--- config.mk ---
export PLATFORM = asap7
export DESIGN_NAME = vga_pattern_gen
export DESIGN_NICKNAME = d
export VERILOG_FILES = /design/src/rtl/vga_pkg.sv /design/src/rtl/btn_debounce.sv /design/src/rtl/vga_pattern_gen.sv
export SDC_FILE = /design/constraint.sdc
export NUM_CORES = 1
export LEC_CHECK = 0
export BUFFER_PORTS_ARGS = -buffer_cell BUFx4_ASAP7_75t_R
export CAP_MARGIN = 20
export CORE_MARGIN = 2
export CORE_UTILIZATION = 32
export CORNER = TC
export CTS_CLUSTER_SIZE = 30
export DETAILED_ROUTE_END_ITERATION = 10
export SLEW_MARGIN = 20
export SYNTH_ARGS = -nofsm -noshare
export SYNTH_HDL_FRONTEND = slang
export SYNTH_HIERARCHICAL = 1
export SYNTH_MINIMUM_KEEP_SIZE = 0
export SYNTH_SLANG_ARGS = --single-unit
export TNS_END_PERCENT = 10
--- constraint.sdc ---
# times in ps, capacitances in fF
create_clock -name clock -period 743 [get_ports clock]
set_clock_uncertainty 20 [all_clocks]
set_input_delay 37.15 -clock clock [delete_from_list [all_inputs] [get_ports clock]]
set_output_delay 37.15 -clock clock [all_outputs]
set_load 3 [all_outputs]
--- src/rtl/vga_pkg.sv ---
// -----------------------------------------------------------------------------
// vga_pkg
// Shared types and constants for the VGA test-pattern generator.
//   - mode_e      : selectable test pattern
//   - VGA_*       : default 640x480@60 timing (pixel counts / line counts)
//   - BAR_*       : colour-bar index constants, left to right
//   - bar_rgb()   : maps a bar index to a {r,g,b} on/off mask
//   - max3()      : widest of three channel widths
// -----------------------------------------------------------------------------
package vga_pkg;

  typedef enum logic [1:0] {
    MODE_BARS     = 2'd0,
    MODE_CHECKER  = 2'd1,
    MODE_GRADIENT = 2'd2,
    MODE_SQUARE   = 2'd3
  } mode_e;

  localparam int VGA_H_ACTIVE = 640;
  localparam int VGA_H_FP     = 16;
  localparam int VGA_H_SYNC   = 96;
  localparam int VGA_H_BP     = 48;
  localparam int VGA_V_ACTIVE = 480;
  localparam int VGA_V_FP     = 10;
  localparam int VGA_V_SYNC   = 2;
  localparam int VGA_V_BP     = 33;

  localparam logic [2:0] BAR_WHITE   = 3'd0;
  localparam logic [2:0] BAR_YELLOW  = 3'd1;
  localparam logic [2:0] BAR_CYAN    = 3'd2;
  localparam logic [2:0] BAR_GREEN   = 3'd3;
  localparam logic [2:0] BAR_MAGENTA = 3'd4;
  localparam logic [2:0] BAR_RED     = 3'd5;
  localparam logic [2:0] BAR_BLUE    = 3'd6;
  localparam logic [2:0] BAR_BLACK   = 3'd7;

  // Returns {r_on, g_on, b_on}; each channel is either fully on or off.
  function automatic logic [2:0] bar_rgb(input logic [2:0] idx);
    case (idx)
      BAR_WHITE:   return 3'b111;
      BAR_YELLOW:  return 3'b110;
      BAR_CYAN:    return 3'b011;
      BAR_GREEN:   return 3'b010;
      BAR_MAGENTA: return 3'b101;
      BAR_RED:     return 3'b100;
      BAR_BLUE:    return 3'b001;
      default:     return 3'b000;
    endcase
  endfunction

  function automatic int max3(input int a, input int b, input int c);
    int m;
    m = (a > b) ? a : b;
    return (m > c) ? m : c;
  endfunction

endpackage

--- src/rtl/btn_debounce.sv ---
// -----------------------------------------------------------------------------
// btn_debounce
// Two-flop synchroniser followed by a stability counter. The debounced level
// only changes after DEBOUNCE_CYCLES consecutive synchronised samples that
// differ from it; a one-clock pulse marks each accepted rising level.
// Ports:
//   clock    in  system clock
//   reset_n  in  synchronous active-low reset
//   btn_raw  in  raw asynchronous button
//   rise     out one-clock pulse on an accepted 0->1 transition
// -----------------------------------------------------------------------------
module btn_debounce #(
  parameter int DEBOUNCE_CYCLES = 1000000
) (
  input  logic clock,
  input  logic reset_n,
  input  logic btn_raw,
  output logic rise
);

  localparam int CW = (DEBOUNCE_CYCLES > 1) ? $clog2(DEBOUNCE_CYCLES) : 1;
  localparam logic [CW-1:0] CNT_LAST = CW'(DEBOUNCE_CYCLES - 1);

  logic          sync1_q, sync1_d;
  logic          sync2_q, sync2_d;
  logic          level_q, level_d;
  logic          rise_q, rise_d;
  logic [CW-1:0] cnt_q, cnt_d;

  always_comb begin
    sync1_d = btn_raw;
    sync2_d = sync1_q;
    level_d = level_q;
    rise_d  = 1'b0;
    cnt_d   = '0;
    // Any sample equal to the current level restarts the count.
    if (sync2_q != level_q) begin
      if (cnt_q == CNT_LAST) begin
        level_d = sync2_q;
        rise_d  = sync2_q;
      end else begin
        cnt_d = cnt_q + 1'b1;
      end
    end
  end

  always_ff @(posedge clock) begin
    if (!reset_n) begin
      sync1_q <= 1'b0;
      sync2_q <= 1'b0;
      level_q <= 1'b0;
      rise_q  <= 1'b0;
      cnt_q   <= '0;
    end else begin
      sync1_q <= sync1_d;
      sync2_q <= sync2_d;
      level_q <= level_d;
      rise_q  <= rise_d;
      cnt_q   <= cnt_d;
    end
  end

  assign rise = rise_q;

endmodule

--- src/rtl/vga_pattern_gen.sv ---
// -----------------------------------------------------------------------------
// vga_pattern_gen
// Parametrised VGA timing and test-pattern generator. A clock divider makes
// the pixel tick; h/v counters produce sync, and the selected pattern gives
// the colour. Everything on the pins is registered on the tick from the same
// h/v value, so sync, colour, active and frame_start are aligned.
// The button (debounced) sets a sticky pending flag; the mode only advances
// at the tick of pixel (0,0), so it never changes mid-frame.
// Optional feature macro: VGA_MOVING_SQUARE_EN adds the bouncing-square mode
// (modes 0->1->2->3->0); without it modes cycle 0->1->2->0.
// Ports:
//   clock, reset_n              system clock, synchronous active-low reset
//   Btn1                        raw mode-advance button
//   Horizonatalsync/Verticalsync sync outputs (asserted level = *_POL)
//   red/green/blue              pixel colour
//   active                      registered pixel is visible
//   frame_start                 one-clock pulse with registered pixel (0,0)
// -----------------------------------------------------------------------------
module vga_pattern_gen
  import vga_pkg::*;
#(
  parameter int H_ACTIVE        = VGA_H_ACTIVE,
  parameter int H_FP            = VGA_H_FP,
  parameter int H_SYNC          = VGA_H_SYNC,
  parameter int H_BP            = VGA_H_BP,
  parameter int V_ACTIVE        = VGA_V_ACTIVE,
  parameter int V_FP            = VGA_V_FP,
  parameter int V_SYNC          = VGA_V_SYNC,
  parameter int V_BP            = VGA_V_BP,
  parameter bit HSYNC_POL       = 1'b0,
  parameter bit VSYNC_POL       = 1'b0,
  parameter int R_W             = 3,
  parameter int G_W             = 3,
  parameter int B_W             = 2,
  parameter int CLK_DIV         = 4,
  parameter int DEBOUNCE_CYCLES = 1000000,
  parameter int CHECK_LOG2      = 5,
  parameter int SQ_SIZE         = 32
) (
  input  logic           clock,
  input  logic           reset_n,
  input  logic           Btn1,
  output logic           Horizonatalsync,
  output logic           Verticalsync,
  output logic [R_W-1:0] red,
  output logic [G_W-1:0] green,
  output logic [B_W-1:0] blue,
  output logic           active,
  output logic           frame_start
);

  localparam int H_TOTAL   = H_ACTIVE + H_FP + H_SYNC + H_BP;
  localparam int V_TOTAL   = V_ACTIVE + V_FP + V_SYNC + V_BP;
  localparam int HW        = $clog2(H_TOTAL);
  localparam int VW        = $clog2(V_TOTAL);
  localparam int DW        = (CLK_DIV > 1) ? $clog2(CLK_DIV) : 1;
  localparam int MAX_W     = max3(R_W, G_W, B_W);
  localparam int GRAD_RAW  = H_ACTIVE / (1 << MAX_W);
  localparam int GRAD_STEP = (GRAD_RAW < 1) ? 1 : GRAD_RAW;
  localparam int GW        = (GRAD_STEP > 1) ? $clog2(GRAD_STEP) : 1;

  localparam logic [DW-1:0] DIV_LAST  = DW'(CLK_DIV - 1);
  localparam logic [HW-1:0] H_LAST    = HW'(H_TOTAL - 1);
  localparam logic [VW-1:0] V_LAST    = VW'(V_TOTAL - 1);
  localparam logic [HW-1:0] H_ACT     = HW'(H_ACTIVE);
  localparam logic [VW-1:0] V_ACT     = VW'(V_ACTIVE);
  localparam logic [HW-1:0] HS_START  = HW'(H_ACTIVE + H_FP);
  localparam logic [HW-1:0] HS_END    = HW'(H_ACTIVE + H_FP + H_SYNC);
  localparam logic [VW-1:0] VS_START  = VW'(V_ACTIVE + V_FP);
  localparam logic [VW-1:0] VS_END    = VW'(V_ACTIVE + V_FP + V_SYNC);
  localparam logic [GW-1:0] GRAD_LAST = GW'(GRAD_STEP - 1);

  logic [DW-1:0]    div_q, div_d;
  logic [HW-1:0]    h_q, h_d;
  logic [VW-1:0]    v_q, v_d;
  mode_e            mode_q, mode_d, mode_nxt, mode_cur;
  logic             pending_q, pending_d;
  logic [MAX_W-1:0] level_q, level_d;
  logic [GW-1:0]    gstep_q, gstep_d;
  logic             hsync_q, hsync_d, vsync_q, vsync_d;
  logic             active_q, active_d, fs_q, fs_d;
  logic [R_W-1:0]   red_q, red_d;
  logic [G_W-1:0]   green_q, green_d;
  logic [B_W-1:0]   blue_q, blue_d;
  logic             tick, h_last, v_last, origin, load_mode, visible;
  logic             btn_rise;
  logic [2:0]       bar_idx, bar_mask;
  logic             in_square;

  btn_debounce #(
    .DEBOUNCE_CYCLES(DEBOUNCE_CYCLES)
  ) u_btn1 (
    .clock  (clock),
    .reset_n(reset_n),
    .btn_raw(Btn1),
    .rise   (btn_rise)
  );

`ifdef VGA_MOVING_SQUARE_EN
  localparam logic [HW-1:0] SX_MAX = HW'(H_ACTIVE - SQ_SIZE);
  localparam logic [VW-1:0] SY_MAX = VW'(V_ACTIVE - SQ_SIZE);
  localparam logic [HW-1:0] SQ_H   = HW'(SQ_SIZE);
  localparam logic [VW-1:0] SQ_V   = VW'(SQ_SIZE);

  logic [HW-1:0] sx_q, sx_d;
  logic [VW-1:0] sy_q, sy_d;
  logic          sx_neg_q, sx_neg_d, sy_neg_q, sy_neg_d;

  // The square moves once per displayed square frame, on the last tick of the
  // frame, so the first square frame shows the position it was entered with.
  always_comb begin
    sx_d     = sx_q;
    sy_d     = sy_q;
    sx_neg_d = sx_neg_q;
    sy_neg_d = sy_neg_q;
    if (tick && h_last && v_last && mode_q == MODE_SQUARE) begin
      if (!sx_neg_q) begin
        if (sx_q == SX_MAX) begin sx_neg_d = 1'b1; sx_d = sx_q - 1'b1; end
        else sx_d = sx_q + 1'b1;
      end else begin
        if (sx_q == '0) begin sx_neg_d = 1'b0; sx_d = sx_q + 1'b1; end
        else sx_d = sx_q - 1'b1;
      end
      if (!sy_neg_q) begin
        if (sy_q == SY_MAX) begin sy_neg_d = 1'b1; sy_d = sy_q - 1'b1; end
        else sy_d = sy_q + 1'b1;
      end else begin
        if (sy_q == '0) begin sy_neg_d = 1'b0; sy_d = sy_q + 1'b1; end
        else sy_d = sy_q - 1'b1;
      end
    end
    in_square = (h_q >= sx_q) && ((h_q - sx_q) < SQ_H) &&
                (v_q >= sy_q) && ((v_q - sy_q) < SQ_V);
  end

  always_ff @(posedge clock) begin
    if (!reset_n) begin
      sx_q     <= '0;
      sy_q     <= '0;
      sx_neg_q <= 1'b0;
      sy_neg_q <= 1'b0;
    end else begin
      sx_q     <= sx_d;
      sy_q     <= sy_d;
      sx_neg_q <= sx_neg_d;
      sy_neg_q <= sy_neg_d;
    end
  end
`else
  assign in_square = 1'b0;
`endif

  always_comb begin
    tick   = (div_q == DIV_LAST);
    h_last = (h_q == H_LAST);
    v_last = (v_q == V_LAST);
    origin = (h_q == '0) && (v_q == '0);

    div_d = tick ? '0 : div_q + 1'b1;
    h_d   = h_q;
    v_d   = v_q;
    if (tick) begin
      h_d = h_last ? '0 : h_q + 1'b1;
      if (h_last) v_d = v_last ? '0 : v_q + 1'b1;
    end

    case (mode_q)
      MODE_BARS:     mode_nxt = MODE_CHECKER;
      MODE_CHECKER:  mode_nxt = MODE_GRADIENT;
`ifdef VGA_MOVING_SQUARE_EN
      MODE_GRADIENT: mode_nxt = MODE_SQUARE;
`else
      MODE_GRADIENT: mode_nxt = MODE_BARS;
`endif
      default:       mode_nxt = MODE_BARS;
    endcase

    // Pixel (0,0) is already rendered in the newly selected mode.
    load_mode = tick && origin && pending_q;
    mode_d    = load_mode ? mode_nxt : mode_q;
    mode_cur  = mode_d;
    pending_d = pending_q;
    if (load_mode) pending_d = 1'b0;
    if (btn_rise)  pending_d = 1'b1;

    // Gradient level tracks the current h: level = h / GRAD_STEP.
    level_d = level_q;
    gstep_d = gstep_q;
    if (tick) begin
      if (h_last) begin
        level_d = '0;
        gstep_d = '0;
      end else if (gstep_q == GRAD_LAST) begin
        level_d = level_q + 1'b1;
        gstep_d = '0;
      end else begin
        gstep_d = gstep_q + 1'b1;
      end
    end

    bar_idx = '0;
    for (int k = 1; k < 8; k++)
      if (h_q >= HW'((k * H_ACTIVE) / 8)) bar_idx = bar_idx + 3'd1;
    bar_mask = bar_rgb(bar_idx);

    visible = (h_q < H_ACT) && (v_q < V_ACT);

    hsync_d  = hsync_q;
    vsync_d  = vsync_q;
    active_d = active_q;
    red_d    = red_q;
    green_d  = green_q;
    blue_d   = blue_q;
    fs_d     = tick && origin;
    if (tick) begin
      hsync_d  = ((h_q >= HS_START) && (h_q < HS_END)) ? HSYNC_POL : ~HSYNC_POL;
      vsync_d  = ((v_q >= VS_START) && (v_q < VS_END)) ? VSYNC_POL : ~VSYNC_POL;
      active_d = visible;
      red_d    = '0;
      green_d  = '0;
      blue_d   = '0;
      if (visible) begin
        case (mode_cur)
          MODE_BARS: begin
            red_d   = {R_W{bar_mask[2]}};
            green_d = {G_W{bar_mask[1]}};
            blue_d  = {B_W{bar_mask[0]}};
          end
          MODE_CHECKER: begin
            if (h_q[CHECK_LOG2] ^ v_q[CHECK_LOG2]) begin
              red_d   = '1;
              green_d = '1;
              blue_d  = '1;
            end
          end
          MODE_GRADIENT: begin
            red_d   = level_q[MAX_W-1 -: R_W];
            green_d = level_q[MAX_W-1 -: G_W];
            blue_d  = level_q[MAX_W-1 -: B_W];
          end
          default: begin
            if (in_square) begin
              red_d   = '1;
              green_d = '1;
              blue_d  = '1;
            end
          end
        endcase
      end
    end
  end

  always_ff @(posedge clock) begin
    if (!reset_n) begin
      div_q     <= '0;
      h_q       <= '0;
      v_q       <= '0;
      mode_q    <= MODE_BARS;
      pending_q <= 1'b0;
      level_q   <= '0;
      gstep_q   <= '0;
      hsync_q   <= ~HSYNC_POL;
      vsync_q   <= ~VSYNC_POL;
      active_q  <= 1'b0;
      fs_q      <= 1'b0;
      red_q     <= '0;
      green_q   <= '0;
      blue_q    <= '0;
    end else begin
      div_q     <= div_d;
      h_q       <= h_d;
      v_q       <= v_d;
      mode_q    <= mode_d;
      pending_q <= pending_d;
      level_q   <= level_d;
      gstep_q   <= gstep_d;
      hsync_q   <= hsync_d;
      vsync_q   <= vsync_d;
      active_q  <= active_d;
      fs_q      <= fs_d;
      red_q     <= red_d;
      green_q   <= green_d;
      blue_q    <= blue_d;
    end
  end

  assign Horizonatalsync = hsync_q;
  assign Verticalsync    = vsync_q;
  assign red             = red_q;
  assign green           = green_q;
  assign blue            = blue_q;
  assign active          = active_q;
  assign frame_start     = fs_q;

endmodule

--- asap7_excerpts/config.mk ---
# Some lines of asap7/config.mk
# A value set with ?= is a default, which the design's own settings replace.
export DONT_USE_CELLS          = *x1p*_ASAP7* *xp*_ASAP7*
export DONT_USE_CELLS          += SDF* ICG*
export MIN_ROUTING_LAYER       ?= M2
export MIN_CLK_ROUTING_LAYER   ?= M4
export MAX_ROUTING_LAYER       ?= M7
--- asap7_excerpts/tech.lef ---
# Some lines of asap7/lef/asap7_tech_1x_201209.lef
LAYER M1
  TYPE ROUTING ;
  DIRECTION VERTICAL ;
  PITCH 0.036 ;
  WIDTH 0.018 ;
END M1
LAYER M2
  TYPE ROUTING ;
  DIRECTION HORIZONTAL ;
  WIDTH 0.018 ;
  PITCH 0.045 0.036 ;
END M2
LAYER M3
  TYPE ROUTING ;
  DIRECTION VERTICAL ;
  PITCH 0.036 ;
  WIDTH 0.018 ;
END M3
LAYER M4
  TYPE ROUTING ;
  DIRECTION HORIZONTAL ;
  PITCH 0.048 ;
  WIDTH 0.024 ;
END M4
LAYER M5
  TYPE ROUTING ;
  DIRECTION VERTICAL ;
  PITCH 0.048 ;
  WIDTH 0.024 ;
END M5
LAYER M6
  TYPE ROUTING ;
  DIRECTION HORIZONTAL ;
  PITCH 0.064 ;
  WIDTH 0.032 ;
END M6
LAYER M7
  TYPE ROUTING ;
  DIRECTION VERTICAL ;
  PITCH 0.064 ;
  WIDTH 0.032 ;
  TYPE ROUTING ;
  DIRECTION VERTICAL ;
END M7
# Some lines of asap7/lef/asap7sc7p5t_28_R_1x_220121a.lef
SITE asap7sc7p5t
  CLASS CORE ;
  SIZE 0.054 BY 0.270 ;
END asap7sc7p5t
--- asap7_excerpts/setRC.tcl ---
# Some lines of asap7/setRC.tcl
# kohm/um and fF/um, for estimates until the routed wires are extracted.
set_layer_rc -layer M2 -resistance 4.62311E-02 -capacitance 1.84542E-01
set_layer_rc -layer M3 -resistance 3.63251E-02 -capacitance 1.53955E-01
set_layer_rc -layer M4 -resistance 2.03083E-02 -capacitance 1.89434E-01
set_layer_rc -layer M5 -resistance 1.93005E-02 -capacitance 1.71593E-01
set_layer_rc -layer M6 -resistance 1.18619E-02 -capacitance 1.76146E-01
set_layer_rc -layer M7 -resistance 1.25311E-02 -capacitance 1.47030E-01
set_wire_rc -signal -resistance 3.23151E-02 -capacitance 1.73323E-01
set_wire_rc -clock -resistance 5.13971E-02 -capacitance 1.44549E-01
--- asap7_excerpts/cells.lib ---
/* Parts of the Liberty data used for synthesis and timing (excerpt, values as in the source). It
   holds, for a selection of cell families, the type with the most total area after synthesis. Some
   cells of the worst setup path after layout are included. Some of that path's arcs have their
   delay table, in full. Where several tables fit an arc's edges, the slowest sets its delay; tables
   that set no delay on this path are left out. All files have the units and conditions of the
   first. Other cells, attributes and tables are omitted. */
/* asap7/lib/NLDM/asap7sc7p5t_SEQ_RVT_TT_nldm_220123.lib */
library (asap7sc7p5t_SEQ_RVT_TT_nldm_220123) {
  delay_model : table_lookup;
  capacitive_load_unit (1,ff);
  leakage_power_unit : "1pW";
  time_unit : "1ps";
  voltage_unit : "1V";
  nom_temperature : 25;
  nom_voltage : 0.7;
  operating_conditions (PVT_0P7V_25C) {
    process : 1;
    temperature : 25;
    voltage : 0.7;
  }
  lu_table_template (delay_template_7x7) {
    variable_1 : input_net_transition;
    variable_2 : total_output_net_capacitance;
  }
  cell (DFFHQNx1_ASAP7_75t_R) {
    area : 0.2916;
    leakage_power () {
      value : 229.737;
    }
    pin (QN) {
      direction : output;
      function : "IQN";
      timing () {
        related_pin : "CLK";
        timing_sense : non_unate;
        timing_type : rising_edge;
        cell_fall (delay_template_7x7) {
          index_1 ("5, 10, 20, 40, 80, 160, 320");
          index_2 ("0.72, 1.44, 2.88, 5.76, 11.52, 23.04, 46.08");
          values ( \
            "45.3965, 50.6291, 58.9449, 71.3712, 92.0028, 130.155, 205.035", \
            "47.1353, 52.3665, 60.6831, 73.1098, 93.7363, 131.906, 206.78", \
            "50.4067, 55.6394, 63.9543, 76.3841, 97.0178, 135.181, 210.049", \
            "56.0443, 61.2689, 69.5821, 82.014, 102.663, 140.816, 215.688", \
            "63.7522, 69.0054, 77.3232, 89.7627, 110.403, 148.556, 223.446", \
            "74.2208, 79.4393, 87.7537, 100.194, 120.85, 159.017, 233.905", \
            "88.24, 93.4425, 101.744, 114.199, 134.848, 173.039, 247.907" \
          );
        }
      }
    }
    pin (CLK) {
      direction : input;
      capacitance : 0.474736;
      rise_capacitance : 0.474467;
      fall_capacitance : 0.474736;
    }
    pin (D) {
      direction : input;
      capacitance : 0.558822;
      rise_capacitance : 0.558822;
      fall_capacitance : 0.555706;
    }
    ff (IQN,IQNN) {
      clocked_on : "CLK";
      next_state : "!D";
    }
  }
}
/* asap7/lib/NLDM/asap7sc7p5t_SIMPLE_RVT_TT_nldm_211120.lib.gz */
library (asap7sc7p5t_SIMPLE_RVT_TT_nldm_211120) {
  lu_table_template (delay_template_7x7_x1) {
    variable_1 : input_net_transition;
    variable_2 : total_output_net_capacitance;
  }
  cell (AND3x1_ASAP7_75t_R) {
    area : 0.08748;
    leakage_power () {
      value : 100.76;
    }
    pin (Y) {
      direction : output;
      function : "(A * B * C)";
    }
    pin (A) {
      direction : input;
      capacitance : 0.589755;
      rise_capacitance : 0.589102;
      fall_capacitance : 0.589755;
    }
    pin (B) {
      direction : input;
      capacitance : 0.553015;
      rise_capacitance : 0.553015;
      fall_capacitance : 0.541101;
    }
    pin (C) {
      direction : input;
      capacitance : 0.55229;
      rise_capacitance : 0.55229;
      fall_capacitance : 0.539277;
    }
  }
  cell (NAND2x1_ASAP7_75t_R) {
    area : 0.08748;
    leakage_power () {
      value : 91.2355;
    }
    pin (Y) {
      direction : output;
      function : "(!A) + (!B)";
    }
    pin (A) {
      direction : input;
      capacitance : 0.990183;
      rise_capacitance : 0.990183;
      fall_capacitance : 0.953971;
    }
    pin (B) {
      direction : input;
      capacitance : 0.990331;
      rise_capacitance : 0.988843;
      fall_capacitance : 0.990331;
    }
  }
  cell (OR3x1_ASAP7_75t_R) {
    area : 0.08748;
    leakage_power () {
      value : 98.7865;
    }
    pin (Y) {
      direction : output;
      function : "(A) + (B) + (C)";
    }
    pin (A) {
      direction : input;
      capacitance : 0.591509;
      rise_capacitance : 0.591509;
      fall_capacitance : 0.589412;
    }
    pin (B) {
      direction : input;
      capacitance : 0.553062;
      rise_capacitance : 0.541743;
      fall_capacitance : 0.553062;
    }
    pin (C) {
      direction : input;
      capacitance : 0.553348;
      rise_capacitance : 0.540973;
      fall_capacitance : 0.553348;
    }
  }
  cell (OR5x1_ASAP7_75t_R) {
    area : 0.11664;
    pin (Y) {
      direction : output;
      function : "(A) + (B) + (C) + (D) + (E)";
      timing () {
        related_pin : "E";
        timing_sense : positive_unate;
        timing_type : combinational;
        cell_fall (delay_template_7x7_x1) {
          index_1 ("5, 10, 20, 40, 80, 160, 320");
          index_2 ("0.72, 1.44, 2.88, 5.76, 11.52, 23.04, 46.08");
          values ( \
            "45.4282, 49.9858, 57.2298, 69.0952, 89.6148, 127.793, 202.651", \
            "46.5301, 51.051, 58.3369, 70.1981, 90.7104, 128.885, 203.747", \
            "48.4148, 52.9409, 60.2208, 72.0801, 92.6114, 130.787, 205.631", \
            "51.6454, 56.1852, 63.4548, 75.3126, 95.836, 134.026, 208.878", \
            "56.4926, 61.1164, 68.4875, 80.4544, 101.062, 139.182, 214.048", \
            "62.7173, 67.5539, 75.1443, 87.3886, 108.389, 146.953, 221.826", \
            "71.0968, 76.2651, 84.3625, 97.1768, 118.579, 157.382, 232.573" \
          );
        }
      }
    }
    pin (A) {
      direction : input;
      capacitance : 0.516661;
      rise_capacitance : 0.516661;
      fall_capacitance : 0.515297;
    }
    pin (B) {
      direction : input;
      capacitance : 0.469667;
      rise_capacitance : 0.458156;
      fall_capacitance : 0.469667;
    }
    pin (C) {
      direction : input;
      capacitance : 0.468006;
      rise_capacitance : 0.456165;
      fall_capacitance : 0.468006;
    }
    pin (D) {
      direction : input;
      capacitance : 0.468636;
      rise_capacitance : 0.457041;
      fall_capacitance : 0.468636;
    }
    pin (E) {
      direction : input;
      capacitance : 0.505944;
      rise_capacitance : 0.493509;
      fall_capacitance : 0.505944;
    }
  }
  cell (XOR2x2_ASAP7_75t_R) {
    area : 0.16038;
    pin (Y) {
      direction : output;
      function : "(A * !B) + (!A * B)";
      timing () {
        related_pin : "B";
        timing_sense : negative_unate;
        timing_type : combinational;
        when : "A";
        cell_rise (delay_template_7x7_x1) {
          index_1 ("5, 10, 20, 40, 80, 160, 320");
          index_2 ("1.44, 2.88, 5.76, 11.52, 23.04, 46.08, 92.16");
          values ( \
            "32.5345, 36.3248, 42.84, 54.7157, 77.7193, 123.356, 214.509", \
            "34.2749, 38.0655, 44.5554, 56.4433, 79.4343, 125.095, 216.234", \
            "37.7394, 41.5295, 48.0387, 59.902, 82.9035, 128.555, 219.702", \
            "43.6157, 47.4716, 53.9766, 65.8144, 88.7999, 134.452, 225.6", \
            "52.0016, 55.7896, 62.2897, 74.1808, 97.1982, 142.854, 233.986", \
            "63.9462, 67.7605, 74.2719, 86.1931, 109.219, 154.952, 246.014", \
            "81.2097, 85.0174, 91.5746, 103.507, 126.559, 172.199, 263.328" \
          );
        }
      }
    }
    pin (A) {
      direction : input;
      capacitance : 0.920837;
      rise_capacitance : 0.839147;
      fall_capacitance : 0.920837;
    }
    pin (B) {
      direction : input;
      capacitance : 0.972031;
      rise_capacitance : 0.972031;
      fall_capacitance : 0.964337;
    }
  }
}
After elaboration in Yosys (flattened, before gate mapping)
Cells that the tools add are included.
{ "totals": {"reg_bits": 71, "mem_bits_ro": 0, "n_memories": 0, "out_inout_bits": 12, "ram_bits": 0, "wordCells": 109, "latchBits": 0} }
{ "op_classes": {"reduce_logical": 19, "mul": 0, "div": 0, "shift": 0, "bitwise": 3, "n_addsub": 12, "n_lt_le_gt_ge": 13, "eq_ne": 15, "mux": 28} }
{ "op_table": {"columns": ["op", "count"], "rows": [
  ["10-bit by 9-bit >= comparator with 1-bit output, second input constant", 4],
  ["3-bit 2-to-1 mux", 11],
  ["3-bit by 1-bit adder with 3-bit output, second input constant", 7],
  ["3-bit one-hot mux with 7 select lines", 1],
  ["10-bit by 1-bit adder with 10-bit output, second input constant", 2],
  ["20-bit by 1-bit adder with 20-bit output, second input constant", 1],
  ["10-bit == test, second input constant", 2],
  ["20-bit == test, second input constant", 1],
  ["10-bit >= comparator, second input constant", 2],
  ["10-bit by 8-bit >= comparator with 1-bit output, second input constant", 2],
  ["10-bit logical NOT", 2],
  ["10-bit < comparator, second input constant", 2],
  ["10-bit by 9-bit < comparator with 1-bit output, second input constant", 2],
  ["10-bit 2-to-1 mux", 2],
  ["3-bit one-hot mux with 3 select lines", 2],
  ["7-bit 2-to-1 mux", 2],
  ["10-bit by 7-bit >= comparator with 1-bit output, second input constant", 1],
  ["3-bit == test, second input constant", 3],
  ["7-bit by 1-bit adder with 7-bit output, second input constant", 1],
  ["7-bit == test, second input constant", 1],
  ["3-bit by 2-bit == test with 1-bit output, second input constant", 2],
  ["1-bit logical AND", 6],
  ["2-bit 2-to-1 mux", 3],
  ["2-bit one-hot mux with 3 select lines", 1],
  ["other kinds (16)", 27]
]} }

Longest topological paths before layout
{ "logic_depth": {"word_depth": 18, "ltp_mapped": 7, "mapped_depth_nobuf": 6} }

Modules after synthesis
The synthesis kept the hierarchy.
{ "modules_own_cells": {"columns": ["mod", "n_inst", "seq_area_each_um2", "cells_per_inst", "area_each_um2"], "rows": [
  ["vga_pattern_gen", 1, 13.705, 280, 34.992],
  ["btn_debounce", 1, 6.998, 125, 17.029]
]} }

Worst setup path before layout
OpenSTA, ideal clock, no wires.
{ "synth_timing": {"path_type": "reg2reg", "from": "register h_q[0]", "to": "register v_q[7]", "path_stages_with_launch": 7, "arrival_time_ps": 346.0, "path_slack_ps": 362.1, "synth_period_minus_slack_ps": 380.9, "n_path_buf": 0, "path_cell_list": "DFFHQNx1 -> OR5x1 -> OR3x1 -> OR5x1 -> OR4x1 -> XOR2x2 -> AND2x4"} }
{ "synth_between": {"elab_chain_cells": 2} }
{ "synth_lines": {"columns": ["element", "line", "source"], "rows": [
  ["start: declaration", "vga_pattern_gen.sv:74", "logic [HW-1:0] h_q, h_d;"],
  ["start signal: assignment", "vga_pattern_gen.sv:256", "h_q <= '0;"],
  ["start signal: assignment", "vga_pattern_gen.sv:271", "h_q <= h_d;"],
  ["10-bit == test", "vga_pattern_gen.sv:155", "h_last = (h_q == H_LAST);"],
  ["2-bit AND reduction (no line)", null, null],
  ["end signal: assignment", "vga_pattern_gen.sv:272", "v_q <= v_d;"],
  ["end: declaration", "vga_pattern_gen.sv:75", "logic [VW-1:0] v_q, v_d;"]
]} }
Every way passes these cells.
A chain may end at the register's enable or synchronous reset.

Final worst setup path
Same ends and word-level chain as after synthesis.

Use of the excerpt's cells after synthesis
{ "synth_cells_by_type": {"columns": ["cell", "count", "area_um2"], "rows": [
  ["DFFHQNx1", 71, 20.704],
  ["AND3x1", 55, 4.811],
  ["OR3x1", 32, 2.799],
  ["NAND2x1", 24, 2.100],
  ["XOR2x2", 8, 1.283],
  ["OR5x1", 8, 0.933],
  ["other types (29)", 207, 19.391],
  ["all cells", 405, 52.021]
]} }

Worst setup path after layout, arc by arc
Extracted parasitics: loads include the wires, and delays are computed at the effective capacitance, not at the whole load.
{ "layout_launch": {"path_type": "reg2reg", "launch_clock_arrival_ps": 61.0} }
{ "layout_path_arcs": {"columns": ["cell", "pins", "edge_in_out", "input_wire_delay_ps", "input_slew_ps", "fanout", "load_fF", "arc_delay_ps", "out_arrival_ps"], "rows": [
  ["DFFHQNx1", "CLK->QN", "rise->fall", 0.0, 20.5, 7, 5.27, 74.2, 135.2],
  ["OR5x1", "B->Y", "fall->fall", 0.4, 52.1, 4, 2.83, 61.7, 197.3],
  ["OR3x1", "C->Y", "fall->fall", 0.3, 32.2, 6, 4.73, 49.2, 246.8],
  ["OR5x1", "E->Y", "fall->fall", 0.8, 41.1, 6, 4.86, 71.5, 319.0],
  ["OR4x1", "D->Y", "fall->fall", 0.6, 47.7, 3, 2.81, 54.1, 373.7],
  ["XOR2x2", "B->Y", "fall->rise", 0.4, 29.9, 1, 1.01, 39.5, 413.6],
  ["AND2x4", "B->Y", "rise->rise", 0.1, 11.2, 1, 0.59, 17.7, 431.4]
]} }
{ "layout_path_end": {"arrival_time_ps": 431.4, "required_ps": 774.1, "path_slack_ps": 342.6} }

==> results.py <==
metrics = {
    "sta": {
        "fin_tns_setup_ps": 0,
        "drv_slew": 0,
        "hold_violations": 0,
        "period_minus_slack_ps": 400.4,
        "worstMarginPinSlew_ps": 127.7,
        "max_freq_mhz": 2498,
        "rsz0062_at_grt": "no",
        "finalCritPeriodShare": 0.5388,
        "relSlewSlack": 0.6008,
        "holdWs_ps": 13.06,
        "setup_viol": 0,
    },
    "logic_synthesis": {
        "synth_compound_area_frac": 0.1191,
        "synth_comb_area_leader": "simple AND/OR/NAND/NOR gates",
        "yosys.area.top_type": "DFFHQNx1",
        "syn_area_um2": 52.02,
        "synthFlopType": "DFFHQNx1",
        "synth_cells": 405,
        "synth.most_common_cell": "DFFHQNx1",
        "syn_avg_cell_area_um2": 0.1284,
        "synth_cell_types": 35,
        "ys_warn_count": 33,
        "yosysTopAreaCellShare": 0.3980,
        "synthArstFlopShare": 0,
        "synthXorXnorAreaFrac": 0.04316,
        "synth_nets": 408,
        "synthTopCellsByArea": "DFFHQNx1 40%, AND3x1 9.2%, OR3x1 5.4%",
        "synth-simple-area-share": 0.3730,
        "synthAdderAreaFrac": 0.002522,
        "yosysSeqAreaShare": 0.3980,
        "synth-seq-cells": 71,
        "yosys-top-cells-count": "71 x DFFHQNx1, 55 x AND3x1, 39 x INVx1",
    },
    "final_layout": {
        "num-fill-cells": 715,
        "nets": 415,
        "drive_above_1_share": 0.2620,
        "diodes": 0,
        "syn_to_final_growth_pct": 8.998,
    },
    "power": {
        "ir_worst_vdd_mv": 1.012,
        "leakagePower_nw": 53.99,
        "power_density_mw_per_mm2": 3798,
    },
    "clocking": {
        "cts_tree": "done",
        "clockBufferDepth": 2,
        "path_clk_slew_ps": 22,
        "root_buffer": "BUFx4",
        "cts_made_buffers": 9,
        "clk_latency_ps": 63,
        "cts_sinks": 71,
        "ctsResizeCount": 0,
        "cts_max_level": 3,
    },
    "setup_path": {
        "critPathLaunchType": "flip-flop",
        "crit_path_end_kind": "flip-flop",
        "critPathBufInv": 0,
        "worstPathRequired_ps": 774,
        "cpMaxStageDelayCell": "DFFHQNx1",
        "worstPathCellList": "OR5x1 > OR3x1 > OR5x1 > OR4x1 > XOR2x2 > AND2x4",
        "slowest_delay_ps": 74,
        "critPathMaxFanout": 7,
        "cpMostUsedCell": "OR5x1",
        "crit_type": "reg2reg",
        "r2r_cells": 6,
        "cp.arrival_ps": 431,
        "path_delay_family": "simple AND/OR/NAND/NOR gates",
        "crit_cells": 6,
    },
    "place": {
        "dp_hpwl_um": 610.3,
        "place.gp.congestion": 0.5433,
        "portBuffers": 14,
    },
    "routing": {
        "drt_iter0_drc": 85,
        "drtAntennaViolNets": 0,
        "drt-total-wl_um": 876,
        "drt_pass1_iterations": 2,
        "vias_per_cell": 6.862,
        "routedWlPerCell_um": 1.724,
        "drc": 0,
        "vias": 3486,
    },
    "flow_run": {
        "cap_violations": 0,
    },
    "global_route": {
        "groute.usage.overall": 0.03732,
        "grt_pass1_wl_mm": 1.409,
        "grt_pass1_vias": 3112,
        "grt_start_max_net_pins": 42,
        "grt_remaining_overflow": 0,
    },
    "floorplan": {
        "die_area_um2": 280.6,
        "die_y_um": 16.75,
        "start_util": 0.3301,
        "coreArea_um2": 157.6,
        "chipWidth_um": 16.75,
        "pin_count": 15,
        "rows": 46,
    },
    "run_status": {
        "outcome": "finished clean",
    },
    "min_path": {
        "whs_path_depth": 4,
        "hold_class": "in2reg",
    },
}
==> stage by stage <==
| step | total power, mW | utilization | instances | instance area [um^2] | setup slack, ps |
|---|---|---|---|---|---|
| 3_5_place_dp | 0.1314 | 0.3458 | 490 | 54.50 | 343.5 |
| 5_1_grt | 0.2204 | 0.3598 | 508 | 56.70 | 333.4 |
| 3_3_place_gp | 0.1314 | 0.3458 | 490 | 54.50 | 346.4 |
| 6_report | 0.2153 | 0.3598 | 508 | 56.70 | 342.6 |
| 2_1_floorplan | 0.1289 | - | 405 | 52.02 | 362.1 |
| 4_1_cts | 0.2169 | 0.3598 | 508 | 56.70 | 343.3 |
==> where the power goes <==
part	total [mW]	switching (mW)	internal, mW
clock network	0.0886	0.0391	0.0495
registers	0.116	0.00121	0.115
logic	0.0108	0.00553	0.00522
total	0.215	0.0459	0.169
==> final cells by class <==
class	count	area, um^2	area share
Clock inverter	1	0.07290	0.001286
Multi-Input combinational cell	274	27.98	0.4934
Clock buffer	14	1.910	0.03368
Tap cell	92	2.683	0.04731
Timing Repair Buffer	17	1.648	0.02906
Sequential cell	71	20.70	0.3651
Inverter	39	1.706	0.03008
==> layer usage <==
layer / vias to the layer above / wire, um / GRT usage
M7: - / 0 / 0
M6: 0 / 0 / 0
M5: 0 / 19 / 0.01216
M4: 18 / 49 / 0.01179
M3: 134 / 404 / 0.06852
M2: 1899 / 402 / 0.08946
M1: 1435 / - / -
==> worst paths after layout <==
kind	startpoint	to	slack, ps
min reg2reg	u_btn1/sync1_q$_SDFF_PN0_	u_btn1/sync2_q$_SDFF_PN0_	28
max	h_q[0]$_SDFFE_PN0P_	v_q[7]$_SDFFE_PN0P_	343
min	Btn1	u_btn1/sync1_q$_SDFF_PN0_	13
max reg2reg	h_q[0]$_SDFFE_PN0P_	v_q[7]$_SDFFE_PN0P_	343
==> cells by family (layout without fill, tap and decap cells) <==
family / Yosys count / after routing
flip-flops: 71 / 71
AND/OR/NAND/NOR: 208 / 208
adder cells (fa/ha/maj): 1 / 1
XOR/XNOR: 14 / 14
buffers and inverters: 60 / 71
AO/OA/AOI/OAI: 51 / 51
==> layout by cell type (no fill, tap or decap), types with 13 or more instances in the layout <==
| cell type | n |
|---|---|
| BUFx4 | 23 |
| AND2x2 | 22 |
| INVx1 | 39 |
| DFFHQNx1 | 71 |
| OR4x1 | 15 |
| OR3x1 | 32 |
| OA21x2 | 13 |
| NAND2x1 | 24 |
| NOR2x1 | 13 |
| AND3x1 | 55 |
| AND4x1 | 14 |
==> worst reg2reg max path: stages, from the launching register on <==
cell and delay, ps:
DFFHQNx1 74, OR5x1 62, OR3x1 50, OR5x1 72, OR4x1 55, XOR2x2 40, AND2x4 18
==> what timing repair did <==
item,4_1_cts,5_1_grt
hold buffers,3,0
setup buffers,0,0
endpoints found under the hold margin,2,0
==> sequential cells by signal, indices dropped and copies added (netlist names), 3 cells and up <==
register / cells
green: 3
gstep_q: 7
h_q: 10
level_q: 3
red: 3
u_btn1/cnt_q: 20
v_q: 10
No activity file was read; power rests on OpenSTA's default activity.
